<file path="config.mk">
export PLATFORM = ihp-sg13g2
export DESIGN_NAME = score_bcd
export DESIGN_NICKNAME = d
export VERILOG_FILES = /design/src/rtl/score_bcd.sv
export SDC_FILE = /design/constraint.sdc
export NUM_CORES = 1
export LEC_CHECK = 0
export ABC_AREA = 0
export ABC_CLOCK_PERIOD_IN_PS = 2640
export BUFFER_PORTS_ARGS = -buffer_cell sg13g2_buf_4
export CORE_MARGIN = 18
export CORE_UTILIZATION = 25
export CTS_CLUSTER_SIZE = 8
export DETAILED_ROUTE_END_ITERATION = 10
export PLACE_DENSITY = 0.47
export SLEW_MARGIN = 20
export SYNTH_ARGS = -nofsm -noshare
export SYNTH_HDL_FRONTEND = slang
export SYNTH_SLANG_ARGS = --single-unit
</file>
<file path="constraint.sdc">
create_clock -name Clk -period 2.64 [get_ports Clk]
set_input_delay 0.264 -clock Clk [delete_from_list [all_inputs] [get_ports Clk]]
set_output_delay 0.264 -clock Clk [all_outputs]
set_load 0.1 [all_outputs]
</file>
<file path="src/rtl/score_bcd.sv">
// rtl/score_bcd.sv - binary score to saturating BCD converter (shift/add-3)
module score_bcd #(
    parameter int WIDTH  = 24,
    parameter int DIGITS = 3
) (
    input  logic             Clk,
    input  logic             Reset,
    input  logic [WIDTH-1:0] score,
    input  logic             start,
    input  logic             auto_en,
    output logic             busy,
    output logic             done,
    output logic             ovf,
    output logic [3:0]       digits [0:DIGITS-1]
);

    localparam int AW = DIGITS * 4;
    localparam int CW = $clog2(WIDTH + 1);

    function automatic logic [63:0] pow10(input int n);
        logic [63:0] r;
        r = 64'd1;
        for (int i = 0; i < n; i++) r = r * 64'd10;
        return r;
    endfunction

    localparam logic [63:0]      LIMIT = pow10(DIGITS);
    localparam logic [WIDTH-1:0] CLAMP = WIDTH'(LIMIT - 64'd1);
    localparam logic [CW-1:0]    LAST  = CW'(WIDTH - 1);

    typedef enum logic [1:0] {IDLE, LOAD, SHIFT, DONE} state_t;

    state_t           state_q, state_d;
    logic [WIDTH-1:0] last_score_q, last_score_d;
    logic [WIDTH-1:0] sr_q, sr_d;
    logic [AW-1:0]    acc_q, acc_d;
    logic [CW-1:0]    cnt_q, cnt_d;
    logic [AW-1:0]    digits_q, digits_d;
    logic             ovf_q, ovf_d;
    logic             ovf_next_q, ovf_next_d;
    logic             done_q, done_d;

    logic             over;
    logic             trigger;
    logic [AW-1:0]    acc_adj;
    logic [AW-1:0]    acc_sh;
    logic [WIDTH-1:0] sr_sh;

    assign over    = 64'(score) >= LIMIT;
    assign trigger = start | (auto_en & (score != last_score_q));

    // Operand is clamped below 10^DIGITS, so no nibble ever leaves 0..9.
    always_comb begin
        acc_adj = acc_q;
        for (int i = 0; i < DIGITS; i++) begin
            if (acc_q[i*4 +: 4] >= 4'd5) acc_adj[i*4 +: 4] = acc_q[i*4 +: 4] + 4'd3;
        end
        acc_sh = {acc_adj[AW-2:0], sr_q[WIDTH-1]};
        sr_sh  = {sr_q[WIDTH-2:0], 1'b0};
    end

    always_comb begin
        state_d      = state_q;
        last_score_d = last_score_q;
        sr_d         = sr_q;
        acc_d        = acc_q;
        cnt_d        = cnt_q;
        digits_d     = digits_q;
        ovf_d        = ovf_q;
        ovf_next_d   = ovf_next_q;
        done_d       = 1'b0;
        unique case (state_q)
            IDLE: begin
                if (trigger) state_d = LOAD;
            end
            LOAD: begin
                last_score_d = score;
                sr_d         = over ? CLAMP : score;
                ovf_next_d   = over;
                acc_d        = '0;
                cnt_d        = '0;
                state_d      = SHIFT;
            end
            SHIFT: begin
                acc_d = acc_sh;
                sr_d  = sr_sh;
                cnt_d = cnt_q + 1'b1;
                if (cnt_q == LAST) begin
                    digits_d = acc_sh;
                    ovf_d    = ovf_next_q;
                    done_d   = 1'b1;
                    state_d  = DONE;
                end
            end
            DONE: begin
                state_d = IDLE;
            end
            default: state_d = IDLE;
        endcase
    end

    always_ff @(posedge Clk) begin
        if (Reset) begin
            state_q      <= IDLE;
            last_score_q <= '0;
            sr_q         <= '0;
            acc_q        <= '0;
            cnt_q        <= '0;
            digits_q     <= '0;
            ovf_q        <= 1'b0;
            ovf_next_q   <= 1'b0;
            done_q       <= 1'b0;
        end else begin
            state_q      <= state_d;
            last_score_q <= last_score_d;
            sr_q         <= sr_d;
            acc_q        <= acc_d;
            cnt_q        <= cnt_d;
            digits_q     <= digits_d;
            ovf_q        <= ovf_d;
            ovf_next_q   <= ovf_next_d;
            done_q       <= done_d;
        end
    end

    assign busy = (state_q != IDLE);
    assign done = done_q;
    assign ovf  = ovf_q;

    always_comb begin
        for (int i = 0; i < DIGITS; i++) digits[i] = digits_q[(DIGITS-1-i)*4 +: 4];
    end

endmodule

</file>
After elaboration in Yosys (flattened, before gate mapping)
Cells that the tools add are included.

word-level totals
  bits in registers = 82
  bits of input ports = 28
  output and inout bits = 15
  logic and storage cells = 44

cells by class
  $add $sub $neg = 4
  order comparisons = 4
  eq/ne operators = 7
  mux-type cells = 11
  bitwise gates (word level) = 3
  reductions and logical operators = 6

operators with widths
  operator                count
  $pmux W24 S2            1
  $ge A24 B10 Y1 const B  1
  $mux W24                1
  $ne A24 B24 Y1          1
  $pmux W12 S2            1
  $ge A4 B3 Y1 const B    3
  $pmux W5 S2             1
  $add A4 B2 Y4 const B   2
  $mux W4                 2
  $pmux W2 S4             1
  $add A5 B1 Y5 const B   1
  $eq A5 B5 Y1 const B    1
  $eq A2 B2 Y1 const B    2
  $mux W2                 2
  $ne A2 B2 Y1 const B    2
  $reduce_and A2 Y1       2
  $reduce_bool A2 Y1      2
  $add A3 B2 Y3 const B   1
  $mux W3                 1
  $eq A2 B1 Y1 const B    1
  $logic_not A2 Y1        1
  $reduce_or A2 Y1        1
  $and A1 B1 Y1           1
  $mux W1                 1
  2 further kinds         2

Depth between registers and ports, before layout
Gate-level depths: netlist of run 1.

  word-level depth = 5
  depth in mapped cells = 8
  depth with buffers taken out = 4

Worst setup path after synthesis of run 1
OpenSTA, ideal clock, no wires.

  path kind = reg-to-reg
  start point = reg state_q[1]
  end point = reg state_q[0]
  library setup time = 0.128 ns
  arrival = 1.022 ns
  required time = 2.512 ns
  setup slack = 1.490 ns
  stages on the path, launching flop included = 6
  buffers on the path = 1
  clock period less this slack = 1.150 ns
  cell sequence = dfrbpq_1 buf_2 or2_1 or3_1 nor4_1 a21oi_1

on the way
  longest elaborated chain between the ends = 3
  elaborated cells between the ends (all ways) = 8
  those cells by class = 5 x eq/ne; 1 x mux; 2 x reduce/logical

ends and longest elaborated chain
  element                                           RTL line  source
  start, declared                                   33        state_t state_q, state_d;
  start signal, assigned                            114       state_q <= state_d;
  $eq A2 B2 Y1 or $logic_not A2 Y1 (tied branches)  72        unique case (state_q)
  $ne A2 B2 Y1 (no line)                            n/a
  $reduce_and A2 Y1 (no line)                       n/a

Several ways; a longest one is shown, not always the timed one.
A chain may end at the register's enable or synchronous reset.

Worst setup path after layout of run 1
  start point = reg cnt_q[0]
  end point = reg digits_q[9] (netlist: digits[9])

on the way
  longest elaborated chain between the ends = 2

ends and longest elaborated chain
  element                      RTL line  source
  start, declared              37        logic [CW-1:0] cnt_q, cnt_d;
  start signal, assigned       118       cnt_q <= cnt_d;
  $eq A5 B5 Y1                 88        if (cnt_q == LAST) begin
  $reduce_and A2 Y1 (no line)  n/a
  end signal, assigned         119       digits_q <= digits_d;
  end, declared                38        logic [AW-1:0] digits_q, digits_d;

Every way passes these cells.

==> results of run 1 <==
[placed cells by master, fill, tap and decap left out, types with 16 or more instances in the layout]
cell,count
nor2_1,31
buf_1,45
nand2_1,63
buf_16,16
inv_1,25
a21oi_1,71
xnor2_1,26
tiehi,82
dfrbpq_1,82
o21ai_1,30
nor2b_1,17
buf_4,42
and2_1,17
[state kept, by name (all words and copies together), names as in the netlist]
name,flops
digits,12
acc_q,12
ovf,1
done,1
sr_q,24
state_q,2
ovf_next_q,1
cnt_q,5
last_score_q,24
[per-layer routing]
layer	GRT usage	wire (um)
Metal3	0.0738	6810
Metal2	0.102	7740
Metal5	0	0
Metal4	0	195
[cell families after synthesis]
logic type | Yosys count
AND/OR/NAND/NOR | 204
other | 1
XOR/XNOR | 27
multiplexers | 5
buffers and inverters | 56
AO/OA/AOI/OAI | 128
flip-flops | 82
[power groups by stage]
stage          logic [mW]  registers (mW)  clock network [mW]
3_5_place_dp        0.277            1.82                   0
4_1_cts             0.278            1.80                1.38
2_1_floorplan       0.202            1.81                   0
3_3_place_gp        0.274            1.82                   0
6_report            0.276            1.80                1.34
5_1_grt             0.311            1.81                1.43
[final cells by class]
class                           instances  area share
Clock buffer                           17      0.0750
Multi-Input combinational cell        364       0.356
Timing Repair Buffer                   87      0.0937
Clock inverter                         14     0.00762
Tie cell                               82      0.0595
Sequential cell                        82       0.402
Inverter                               12     0.00672
[cell usage after synthesis, drive strengths merged (2+ instances only)]
cell type   n
inv        12
a22oi      13
and2       17
nand4       8
a21o        3
nor4        7
or2         9
o21ai      30
nand3      11
nor2b      17
nand3b      2
dfrbpq     82
a21oi      76
buf        44
nor2       36
or3         4
xnor2      26
a221oi      6
nor3       18
nand2b      5
mux2        5
nand2      68
[through the flow]
step | hold WS [ps] | util | cells | cell area, sq um | setup slack (ps)
2_1_floorplan | 263 | - | 584 | 8690 | 1490
3_3_place_gp | 276 | 0.288 | 627 | 9170 | 1040
3_5_place_dp | 282 | 0.288 | 627 | 9170 | 1010
4_1_cts | 135 | 0.313 | 658 | 10000 | 1050
5_1_grt | 133 | 0.313 | 658 | 10000 | 919
6_report | 149 | 0.313 | 658 | 10000 | 1080
[worst max-delay path, stage by stage, from the launching register on]
cell and delay [ps]:
dfrbpq_1 250, nand3_1 250, nor4_2 490, buf_1 290
nand2_2 90, a21oi_2 70
[worst paths after layout]
| check | to | slack (ps) | cells past startpoint |
|---|---|---|---|
| max | digits[9] | 1080 | 5 |
| min | last_score_q[10] | 150 | 3 |
| max reg2reg | digits[9] | 1080 | 5 |
| min reg2reg | sr_q[8] | 290 | 2 |
==> summary.md, run 1 <==
| Metric | Value |
|---|---|
| Part of the cycle the worst path needs | 0.590 |
| Total power | approximately 3.4 mW |
| Synth top area cells | dfrbpq_1 50%, a21oi_1 8.0%, nand2_1 5.6% |
| Final setup vio count | 0 |
| Synthesized netlist cell count | just over 500 |
| Area Overhead vs Synth | 23.4% |
| Post-Syn Area | between 8000 and 9000 sq um |
| Critical Path Start | cnt_q[0] |
| DRC viols | 0 |
| Switching part of the total | 0.181 |
| Gpl congestion | slightly above 0.5 |
| Tapcells | 0 |
| Seq pwr share | 0.527 |
| Fill cell count | 2152 |
| Max IR drop VDD | about 5.1 mV |
| Pin count of the biggest net entering global routing | 17 |
| Clock Power Share | 0.393 |
| Io pins | 43 |
| Worst-Skew Late Latency | around 300 ps |
| Setup TNS Final | 0 ps |
| CTS root buf | buf_8 |
| Post-CTS setup buffers | 0 |
| Vias in the first global route | roughly 3800 |
| Compound-Gate Fraction of Synth Area | 0.155 |
| Register bit total from synthesis | 82 |
| CTS clock-pin slew for the worst setup and hold paths | 30 ps |
| I/O Buffers | 42 |
| Critical path fanouts, max | 8 |
| Via/cell ratio | around 5.5 |
| Reg-to-Reg Start | cnt_q[0] |
| Syn. warnings | 1 |
| Placeable core area | around 32000 sq um |
| GRT Total Usage | 0.0431 |
| Sequential Area | between 4000 and 5000 sq um |
| Period minus WS final | around 1600 ps |
| Layout cell share with drive strength beyond 1 | 0.126 |
| Min-delay src | score[10] |
| Sw Pwr | a little over 600 uW |
| Worst Tran Pin Value | between 500 and 600 ps |
| WP data arrival | between 1500 and 2000 ps |
| DRT Pass-1 Iters | 4 |
| Hold-fix buffers, CTS | 0 |
| Worst hold path type | in -> reg |
| Floorplan row count | 47 |
| Worst endpoint required time | 2810 ps |
| Seq/Total Area, Yosys | 0.496 |
| Crit end category | flop |
| Simple-gate share of the synthesized area | 0.224 |
| Distinct cells, synth | 37 |
| Post-synthesis xor/xnor area fraction | 0.0484 |
| Max Clk Rate | around 640 MHz |
| DP Wirelength | ~11000 um |
| Max Clock Skew | 4.99 ps |
| Detailed-route wire length per cell | around 22 um |
| Int Pwr | ~2.8 mW |
| Die H | between 200 and 250 um |
| Post-synthesis mux area share | 0.0112 |
| Pins over their fanout limit | 1 |
| PwrDens | 342 nW/um^2 |
| Die W | roughly 220 um |
| Total number of vias | 3615 |
| CTS tree | done |
| Failing checks | fanout limit |
| ANT cells | 0 |
| CP startpoint kind | flop |
| Max_cap viols | 0 |
| First-pass GRT wire length | 23600 um |
| Slew Limit Fails | 0 |
| Ys flop type | dfrbpq_1 |
| 1st-iter DRT viols | between 100 and 150 |
| Status | complete, but fails checks |
| Leak Pwr | between 1000 and 1500 nW |
| Clock sinks | between 80 and 90 |
| Kind of critical path | reg -> reg |
| Main combinational cell family by area after synthesis | simple AND/OR/NAND/NOR gates |
| Part of the power in combinational logic | 0.081 |
| Final hold viol count | 0 |
| H-tree depth | 4 |
| ANT nets after route | 0 |
| Top cell type's share of synthesized area | 0.496 |
| GRT overflow | 0 |
| Total CTS buffers | 17 |
| Wirelength, routed | 14700 um |
| Initial antenna violation count | 0 |
| Area of the multi-input gates | approximately 3600 sq um |
| Average size of a mapped cell | ~16 sq um |
| Unrepaired setup endpoints after global routing | no |
| Die area | ~47000 sq um |
| Final #Nets | approximately 670 |
| Initial core utilization | 0.254 |
| Worst slew margin | 0.798 |
| Clock tree buffer depth | 2 |
| Post-synth top area cell | dfrbpq_1 |
| CTS-repair resized insts | 0 |
Note: power is estimated with default switching activity, not from simulation.
==> inputs of run 2 (changes only) <==
--- a/config.mk
+++ b/config.mk
@@ -6,7 +6,7 @@
 export NUM_CORES = 1
 export LEC_CHECK = 0
 export ABC_AREA = 0
-export ABC_CLOCK_PERIOD_IN_PS = 2640
+export ABC_CLOCK_PERIOD_IN_PS = 1600
 export BUFFER_PORTS_ARGS = -buffer_cell sg13g2_buf_4
 export CORE_MARGIN = 18
 export CORE_UTILIZATION = 25
==> constraint.sdc (replaced) <==
create_clock -name Clk -period 1.6 [get_ports Clk]
set_input_delay 0.16 -clock Clk [delete_from_list [all_inputs] [get_ports Clk]]
set_output_delay 0.16 -clock Clk [all_outputs]
set_load 0.1 [all_outputs]
==> run 2 against run 1 <==
The flow still finishes with violations (fanout limit). Combinational power increased by 71%. Clock skew about the same. Wire length rose by 1.5%. First-iteration DRC count up 2.1%. Highest routed layer unchanged. Utilization rose by 0.26 points. Via count down 0.19%. Final cell count is 1.1% higher. Fmax increased by 17%. Global-route usage increased by 0.15 points.
==> summary.md, run 2 (synthesis gave the netlist of run 1 again) <==
| Metric | Value |
|---|---|
| Unrepaired setup endpoints after global routing | no |
| CTS clock-pin slew for the worst setup and hold paths | about 30 ps |
| Wirelength, routed | about 15000 um |
| Max IR drop VDD | between 10 and 15 mV |
| Post-CTS setup buffers | 0 |
| CTS-repair resized insts | 0 |
| I/O Buffers | 42 |
| Failing checks | fanout limit |
| CP cell instances | nor2b_1 > buf_1 > buf_1 > nand2_1 > or3_1 > a21oi_1 |
| Io pins | 43 |
| Clock Power Share | 0.393 |
| PwrDens | about 560 nW/um^2 |
| Area Overhead vs Synth | 24.4% |
| Pins over their fanout limit | 1 |
| Dpl cells | ~630 |
| Total CTS buffers | 17 |
| Max_cap viols | 0 |
| 1st-iter DRT viols | ~140 |
| Largest delay share family, worst path | simple AND/OR/NAND/NOR gates |
| DRT Pass-1 Iters | 4 |
| Final #Nets | just under 700 |
| Period minus WS final | between 1000 and 1500 ps |
| Clock tree buffer depth | 2 |
| Max Clock Skew | around 5.2 ps |
| Int Pwr | ~4.6 mW |
| Die area | 46700 sq um |
| Layout cell share with drive strength beyond 1 | 0.132 |
| Gpl congestion | approximately 0.50 |
| Leak Pwr | 1400 nW |
| DRC viols | 0 |
| Vias in the first global route | around 3900 |
| Tapcells | 0 |
| ANT nets after route | 0 |
| Initial antenna violation count | 0 |
| Die H | about 220 um |
| Worst-Skew Late Latency | about 300 ps |
| Worst slew margin | 0.888 |
| Max Clk Rate | about 750 MHz |
| CTS tree | done |
| ANT cells | 0 |
| Total number of vias | between 3000 and 4000 |
| Switching part of the total | 0.183 |
| Total power | approximately 5.7 mW |
| Initial core utilization | 0.254 |
| GRT Total Usage | 0.0446 |
| Slew Limit Fails | 0 |
| Via/cell ratio | between 5 and 6 |
| Final hold viol count | 0 |
| Status | complete, but fails checks |
| Part of the power in combinational logic | 0.083 |
| Final setup vio count | 0 |
| CP peak stage delay | between 200 and 300 ps |
| CTS root buf | buf_8 |
| Fin util | 0.316 |
| Setup TNS Final | 0 ps |
| Critical path fanouts, max | 8 |
| Part of the cycle the worst path needs | 0.835 |
| First-pass GRT wire length | between 20000 and 25000 um |
| WP data arrival | 1500 ps |
| H-tree depth | 4 |
| Clock sinks | 82 |
| Detailed-route wire length per cell | around 22 um |
| Most frequent cells in the layout | 82 x dfrbpq_1, 82 x tiehi, 71 x a21oi_1 |
| Placeable core area | 31900 sq um |
| Worst Tran Pin Value | about 280 ps |
| Die W | 216 um |
| DP Wirelength | around 12000 um |
| CP most frequent cell | buf_1 |
| Floorplan row count | 47 |
| Slowest stage cell, crit path | dfrbpq_1 |
| Hold-fix buffers, CTS | 0 |
| Crit end category | flop |
| Final std cells w/o fill | between 600 and 700 |
| GRT overflow | 0 |
| Kind of critical path | reg -> reg |
| Seq pwr share | 0.524 |
| Sw Pwr | 1.04 mW |
| CP startpoint kind | flop |
| Pin count of the biggest net entering global routing | 17 |
| WP buf/inv | 2 |
| Largest regs | last_score_q (24), sr_q (24) |
| Worst endpoint required time | approximately 1800 ps |
| Worst hold path type | in -> reg |
==> run 2: cell types whose count changed in the layout (fill, tap and decap cells not counted), sizes merged <==
cell / change
buf: +7
==> run 2: power by group through the flow <==
stage	logic [mW]	registers [mW]	clock network [mW]
2_1_floorplan	0.333	2.98	0
3_3_place_gp	0.471	3.00	0
3_5_place_dp	0.474	3.00	0
4_1_cts	0.476	2.98	2.29
5_1_grt	0.532	2.98	2.37
6_report	0.472	2.98	2.23
==> run 2: per-stage QoR <==
stage                     area, sq um  worst slack (ps)  hold WS, ps
after floorplan                  8690               450          263
after global placement           9250               255          278
after detailed placement         9250               245          280
after CTS                       10100               238         23.1
after global routing            10100              84.9         22.5
final                           10100               264         43.0
==> run 2: worst reg2reg max path, delay by kind of cell (launching register included) <==
family	cells	stage delay [ps]
AND/OR/NAND/NOR	3	460
AO/OA/AOI/OAI	1	70
flip-flops	1	260
buffers and inverters	2	420
==> run 2: layout make-up <==
| class | count | area [sq um] |
|---|---|---|
| Inverter | 12 | 67.1 |
| Tie cell | 82 | 595 |
| Fill cell | 2147 | 21800 |
| Multi-Input combinational cell | 364 | 3550 |
| Sequential cell | 82 | 4020 |
| Timing Repair Buffer | 94 | 1020 |
| Clock buffer | 17 | 749 |
| Clock inverter | 14 | 76.2 |
==> run 2: final timing paths <==
kind         startpoint          endpoint  slack (ps)  cells past startpoint
min           score[11]  last_score_q[11]          40                      3
min reg2reg     sr_q[7]           sr_q[7]         290                      2
max reg2reg  state_q[0]           sr_q[3]         260                      6
max          state_q[0]           sr_q[3]         260                      6
==> run 2: metal layers <==
| layer | track usage | vias to the layer above | wire length, um |
|---|---|---|---|
| Metal1 | - | 2006 | - |
| Metal2 | 0.108 | 1577 | 8180 |
| Metal3 | 0.0741 | 25 | 6680 |
| Metal4 | 0 | 0 | 104 |
| Metal5 | 0 | - | 0 |
